`config.mk`:
```
export PLATFORM = asap7
export DESIGN_NAME = mem_ctrl_m
export DESIGN_NICKNAME = d
export VERILOG_FILES = /design/src/rtl/mem_ctrl_m.sv
export SDC_FILE = /design/constraint.sdc
export NUM_CORES = 1
export LEC_CHECK = 0
export BUFFER_PORTS_ARGS = -buffer_cell BUFx2_ASAP7_75t_R
export CAP_MARGIN = 40
export CORE_MARGIN = 1.5
export CORE_UTILIZATION = 45
export CORNER = WC
export CTS_BUF_LIST = BUFx8_ASAP7_75t_R
export DETAILED_ROUTE_END_ITERATION = 10
export PLACE_DENSITY = 0.74
export SKIP_CTS_REPAIR_TIMING = 1
export SKIP_LAST_GASP = 1
export SLEW_MARGIN = 30
export SYNTH_ARGS = -nofsm -noshare
export SYNTH_HDL_FRONTEND = slang
export SYNTH_SLANG_ARGS = --single-unit
```
`constraint.sdc`:
```
# times in ps, capacitances in fF
create_clock -name clk -period 610 [get_ports clk]
set_input_delay 61 -clock clk [delete_from_list [all_inputs] [get_ports clk]]
set_output_delay 61 -clock clk [all_outputs]
set_load 2 [all_outputs]
```
`src/rtl/mem_ctrl_m.sv`:
```
// mem_ctrl_m -- MEM-stage controller for the five-stage MIPS pipeline.
//
// Decodes the M-stage instruction into write-back controls and runs a
// request/acknowledge transaction with a variable-latency data memory.
// Supports word, half-word and byte accesses with byte enables and
// load extension. The pipeline is stalled while a transaction is
// outstanding. Misaligned accesses and memory timeouts are flagged.
//
// Parameters:
//   ADDR_W   data-memory address width
//   SUBWORD  1: decode lb/lbu/lh/lhu/sb/sh; 0: treat them as non-memory
//   TIMEOUT  BUSY cycles without mem_ack before a bus error (1..255)
//
// Ports:
//   clk, reset         clock, asynchronous active-high reset
//   instr_M, valid_M   M-stage instruction and its valid flag
//   addr_M, wdata_M    effective address, store data
//   mem_req/we/addr/be/wdata   registered memory request
//   mem_ack, mem_rdata         memory completion and read data
//   stall_M            freeze the upstream pipeline registers
//   RegWrite, Mem2Reg  write-back controls (Mem2Reg: 00 ALU, 01 load, 10 PC+8)
//   load_data          registered, extended load result
//   exc_adel/exc_ades  misaligned load/store (combinational)
//   bus_err            one-cycle timeout pulse (registered)
module mem_ctrl_m #(
  parameter int unsigned ADDR_W  = 32,
  parameter int unsigned SUBWORD = 1,
  parameter int unsigned TIMEOUT = 16
) (
  input  logic              clk,
  input  logic              reset,
  input  logic [31:0]       instr_M,
  input  logic              valid_M,
  input  logic [ADDR_W-1:0] addr_M,
  input  logic [31:0]       wdata_M,
  output logic              mem_req,
  output logic              mem_we,
  output logic [ADDR_W-1:0] mem_addr,
  output logic [3:0]        mem_be,
  output logic [31:0]       mem_wdata,
  input  logic              mem_ack,
  input  logic [31:0]       mem_rdata,
  output logic              stall_M,
  output logic              RegWrite,
  output logic [1:0]        Mem2Reg,
  output logic [31:0]       load_data,
  output logic              exc_adel,
  output logic              exc_ades,
  output logic              bus_err
);

  localparam bit         SW_EN  = (SUBWORD != 0);
  localparam logic [7:0] TMO_M1 = 8'(TIMEOUT - 1);

  typedef enum logic [1:0] {
    S_IDLE = 2'd0,
    S_BUSY = 2'd1,
    S_DONE = 2'd2
  } state_t;

  state_t r_state, w_next;

  // ---------------- decode ----------------
  logic [5:0] w_op, w_fn;
  logic w_addu, w_subu, w_ori, w_lui, w_jal;
  logic w_lw, w_sw, w_lb, w_lbu, w_lh, w_lhu, w_sb, w_sh;
  logic w_load, w_store, w_word, w_half, w_byte;
  logic w_mis, w_memop_ok;
  logic w_unused;

  assign w_op   = instr_M[31:26];
  assign w_fn   = instr_M[5:0];
  // register and immediate fields play no part in this decode
  assign w_unused = ^instr_M[25:6];

  assign w_addu = (w_op == 6'b000000) && (w_fn == 6'b100001);
  assign w_subu = (w_op == 6'b000000) && (w_fn == 6'b100011);
  assign w_ori  = (w_op == 6'b001101);
  assign w_lui  = (w_op == 6'b001111);
  assign w_jal  = (w_op == 6'b000011);
  assign w_lw   = (w_op == 6'b100011);
  assign w_sw   = (w_op == 6'b101011);
  assign w_lb   = SW_EN && (w_op == 6'b100000);
  assign w_lbu  = SW_EN && (w_op == 6'b100100);
  assign w_lh   = SW_EN && (w_op == 6'b100001);
  assign w_lhu  = SW_EN && (w_op == 6'b100101);
  assign w_sb   = SW_EN && (w_op == 6'b101000);
  assign w_sh   = SW_EN && (w_op == 6'b101001);

  assign w_load  = w_lw | w_lb | w_lbu | w_lh | w_lhu;
  assign w_store = w_sw | w_sb | w_sh;
  assign w_word  = w_lw | w_sw;
  assign w_half  = w_lh | w_lhu | w_sh;
  assign w_byte  = w_lb | w_lbu | w_sb;

  assign w_mis      = (w_half & addr_M[0]) | (w_word & (addr_M[1:0] != 2'b00));
  assign w_memop_ok = valid_M & (w_load | w_store) & ~w_mis;

  assign exc_adel = valid_M & w_load  & w_mis;
  assign exc_ades = valid_M & w_store & w_mis;

  // ---------------- byte enables / store data ----------------
  logic [3:0]  w_be;
  logic [31:0] w_wd;

  always_comb begin
    w_be = '0;
    w_wd = wdata_M;
    if (w_word) begin
      w_be = 4'b1111;
    end else if (w_half) begin
      w_be = addr_M[1] ? 4'b1100 : 4'b0011;
      w_wd = {2{wdata_M[15:0]}};
    end else if (w_byte) begin
      w_be = 4'b0001 << addr_M[1:0];
      w_wd = {4{wdata_M[7:0]}};
    end
  end

  // ---------------- load extension ----------------
  // r_lsz: 00 byte, 01 half, 10 word; lane chosen by the latched addr[1:0]
  logic [1:0]  r_lo, r_lsz;
  logic        r_lsgn;
  logic [7:0]  w_bsel;
  logic [15:0] w_hsel;
  logic [31:0] w_ext;

  always_comb begin
    w_bsel = mem_rdata[7:0];
    case (r_lo)
      2'd0: w_bsel = mem_rdata[7:0];
      2'd1: w_bsel = mem_rdata[15:8];
      2'd2: w_bsel = mem_rdata[23:16];
      default: w_bsel = mem_rdata[31:24];
    endcase
    w_hsel = r_lo[1] ? mem_rdata[31:16] : mem_rdata[15:0];
    case (r_lsz)
      2'b00:   w_ext = {{24{r_lsgn & w_bsel[7]}}, w_bsel};
      2'b01:   w_ext = {{16{r_lsgn & w_hsel[15]}}, w_hsel};
      default: w_ext = mem_rdata;
    endcase
  end

  // ---------------- FSM ----------------
  logic [7:0] r_cnt;
  logic       r_tmo;
  logic       w_start, w_ack_done, w_tmo;

  always_ff @(posedge clk or posedge reset) begin
    if (reset) r_state <= S_IDLE;
    else       r_state <= w_next;
  end

  always_comb begin
    w_next     = r_state;
    w_start    = 1'b0;
    w_ack_done = 1'b0;
    w_tmo      = 1'b0;
    case (r_state)
      S_IDLE: begin
        if (w_memop_ok) begin
          w_next  = S_BUSY;
          w_start = 1'b1;
        end
      end
      S_BUSY: begin
        // ack wins over a timeout landing in the same cycle
        if (mem_ack) begin
          w_next     = S_DONE;
          w_ack_done = 1'b1;
        end else if (r_cnt == TMO_M1) begin
          w_next = S_DONE;
          w_tmo  = 1'b1;
        end
      end
      S_DONE:  w_next = S_IDLE;
      default: w_next = S_IDLE;
    endcase
  end

  assign stall_M  = ((r_state == S_IDLE) & w_memop_ok) | (r_state == S_BUSY);
  assign RegWrite = valid_M & (w_addu | w_subu | w_ori | w_lui | w_jal | w_load)
                  & ~w_mis & ~((r_state == S_DONE) & r_tmo);
  assign Mem2Reg  = w_jal ? 2'b10 : (w_load ? 2'b01 : 2'b00);

  // ---------------- registered datapath ----------------
  always_ff @(posedge clk or posedge reset) begin
    if (reset) begin
      mem_req   <= 1'b0;
      mem_we    <= 1'b0;
      mem_addr  <= '0;
      mem_be    <= '0;
      mem_wdata <= '0;
      load_data <= '0;
      bus_err   <= 1'b0;
      r_cnt     <= '0;
      r_tmo     <= 1'b0;
      r_lo      <= '0;
      r_lsz     <= '0;
      r_lsgn    <= 1'b0;
    end else begin
      bus_err <= w_tmo;
      if (w_start) begin
        mem_req   <= 1'b1;
        mem_we    <= w_store;
        mem_addr  <= {addr_M[ADDR_W-1:2], 2'b00};
        mem_be    <= w_be;
        mem_wdata <= w_wd;
        r_cnt     <= '0;
        r_lo      <= addr_M[1:0];
        r_lsz     <= w_byte ? 2'b00 : (w_half ? 2'b01 : 2'b10);
        r_lsgn    <= w_lb | w_lh;
      end else if (r_state == S_BUSY) begin
        r_cnt <= r_cnt + 8'd1;
      end
      if (w_ack_done | w_tmo) mem_req <= 1'b0;
      if (w_ack_done & ~mem_we) load_data <= w_ext;
      if (w_tmo) r_tmo <= 1'b1;
      else if (r_state == S_DONE) r_tmo <= 1'b0;
    end
  end

endmodule

```
==> impl_metrics.toml <==
[drt]
drtIter0Drc = 167
vias_per_cell = 6.98
wl_per_cell_um = 2.23
dr.pass1.iters = 3
drc = 0
wl_um = 2700
m4_length_um = 451
ant_nets = 0
wl_m2_um = 924
dr_wl_m3_um = 1220
num_vias = 8454

[pwr]
power.share.sequential_pct = 36.5
comb_power_share_pct = 40.6
clkPwrFrac_pct = 22.9
ir_drop_uv = 1860
p_int_w = 0.000495
power_density_nw_per_um2 = 5850
leakagePower_nw = 1250
switchingPower_w = 0.000272
switching_share_pct = 35.4

[yosys]
syn-cell-area_um2 = 104
async_flop_share_pct = 100
ys.flop_type = "DFFASRHQNx1"
synth_cells = 774
synth-seq-cells = 117
yosysSeqAreaShare_pct = 42.5
synth.distinct_cells = 38
synth_area_per_cell_um2 = 0.135
yosysWarnings = 1

[sta]
maxSlewHeadroom_pct = 52.4
hold_viol = 0
hold_ws_ps = 5.54
finalCritPeriodShare_pct = 86.5
fin_setup_tns_ps = 0
slew_violations = 0
max_freq_ghz = 1.89
post-route-min-period_ps = 528
postLayoutSetupSlackWorst_ps = 82.2
setup_viol = 0
rsz0062_at_grt = "false"
skew_ps = 5.88
tightest_slew_ps = 152

[worst_setup_path]
cp.arrival_ps = 467
cpMaxStageDelayCell = "OR5x1"
worstPathRequired_ps = 549
crit_top_cell = "BUFx2"
crit_path_end_kind = "output pin"
path_max_fanout = 18
path_cells = "BUFx2, INVx2, OR5x1, AO22x1, BUFx2, AND3x1, BUFx2"
path_class = "primary input to output pin"
start_kind = "primary input"
max_stage_delay_ps = 90

[placed_design]
dp_cells = 1178
post-dp-hpwl_um = 2070
port-buffer-count = 217
gp_congestion = 0.590
post-place-ws_ps = 82.7

[global_routing]
grt_pass1_wl_um = 4090
track_usage_pct = 9.71
grt_pass1_vias = 7728
busiest_layer = "M2"
overflow = 0
grt_max_degree = 58
gr-usage-m3_pct = 18.1
grt_util_m4_pct = 6.03
grt.m2_usage_pct = 21.3

[finish]
mostFrequentLayoutCells = "BUFx2 (233), INVx1 (136), DFFASRHQNx1 (117), TIEHIx1 (117), OA21x2 (96)"
utilization_pct = 58.2
area_delta_synth_final_pct = 25.7
drive_above_1_share_pct = 41.4
final_common_cell = "BUFx2"
nets = 1220
finalNonFillerCells = 1211
diodes = 0

[floorplan]
placementRows = 55
start_util_pct = 46.3
fp.coreArea_um2 = 225
die_area_um2 = 332
die_h_um = 18.2
io_pins = 241
die_w_um = 18.2

[clock_tree]
clk_pin_slew_ps = 23
clockBufferDepth = 2
clkSinkCount = 117
clk_latency_ps = 90
tritoncts = "done"
clockRootBuffer = "BUFx8"
numCtsBuffers = 17
ctsHtreeMaxLevel = 4

[min_path]
worstHoldPathType = "primary input to flip-flop"

[run_status]
status = "finished clean"

[flow_run]
maxCapViolations = 0
==> path summary, 6_finish.rpt <==
path	from	slack [ps]	cells after the start	endpoint
hold / removal	mem_rdata[8]	6	3	load_data[8]
hold reg to reg	load_data[3]	83	1	load_data[3]
setup reg to reg	r_state[0]	111	6	load_data[16]
setup / recovery	instr_M[26]	82	7	RegWrite
max in group asynchronous	reset	431	5	mem_wdata[20]
min in group asynchronous	reset	14	3	load_data[4]
==> Yosys cell counts, drive strengths merged (15+ instances only) <==
master | n | area, um^2
NOR2 | 15 | 1.31
OR3 | 23 | 2.01
INV | 138 | 6.05
AO21 | 28 | 2.45
AND3 | 34 | 2.99
OR4 | 53 | 5.41
DFFASRHQN | 117 | 44.4
AND2 | 48 | 4.20
OA21 | 96 | 9.80
NAND2 | 39 | 3.41
BUF | 66 | 5.34
AOI22 | 18 | 2.62
==> sequential cells by signal (all words and copies together), names as in the netlist <==
name	cells
load_data	32
mem_wdata	32
mem_addr	30
r_cnt	8
mem_be	4
r_lo	2
r_lsz	2
r_state	2
bus_err	1
mem_req	1
mem_we	1
r_lsgn	1
r_tmo	1
==> layer usage <==
metal  vias to the layer above  share of wire (%)
M4                         124                 17
M6                           0                  0
M1                        3157                  -
M7                           -                  0
M5                           2                3.8
M3                         639                 45
M2                        4532                 34
==> power by group through the flow <==
stage	combinational (W)	clock [W]	sequential, W
2_1_floorplan	0.000221	0	0.000279
3_3_place_gp	0.000311	0	0.000283
3_5_place_dp	0.000314	0	0.000284
4_1_cts	0.000315	0.000177	0.000281
5_1_grt	0.000329	0.000183	0.000284
6_report	0.000312	0.000176	0.000280
==> metrics by stage <==
step                      power [W]  instance area (um^2)
after floorplan            0.000500                   109
after global placement     0.000594                   125
after detailed placement   0.000598                   126
after CTS                  0.000773                   131
after global routing       0.000796                   131
final                      0.000768                   131
==> worst max-delay path, delay by kind of cell <==
kind,cells,cell delay (ps)
buffers and inverters,4,213
AOI/OAI and AO/OA,1,51
and+or+nand+nor,2,134
==> cell type report <==
class                           count  area [um^2]
Fill cell                        1223         94.1
Sequential cell                   117         44.4
Tie cell                          119         5.21
Clock buffer                       18         3.15
Multi-Input combinational cell    451         48.5
Tap cell                          110         3.21
Inverter                          138         6.11
Timing Repair Buffer              244         18.6
Clock inverter                     14         2.08
==> cell families after synthesis <==
kind of cell | share of synthesized area [%]
buf+inv | 10.9
compound gates | 25.5
flops | 42.5
xor+xnor | 0.154
other cells | 0.0838
simple gates | 20.8
(Power assumes the default switching activity.)
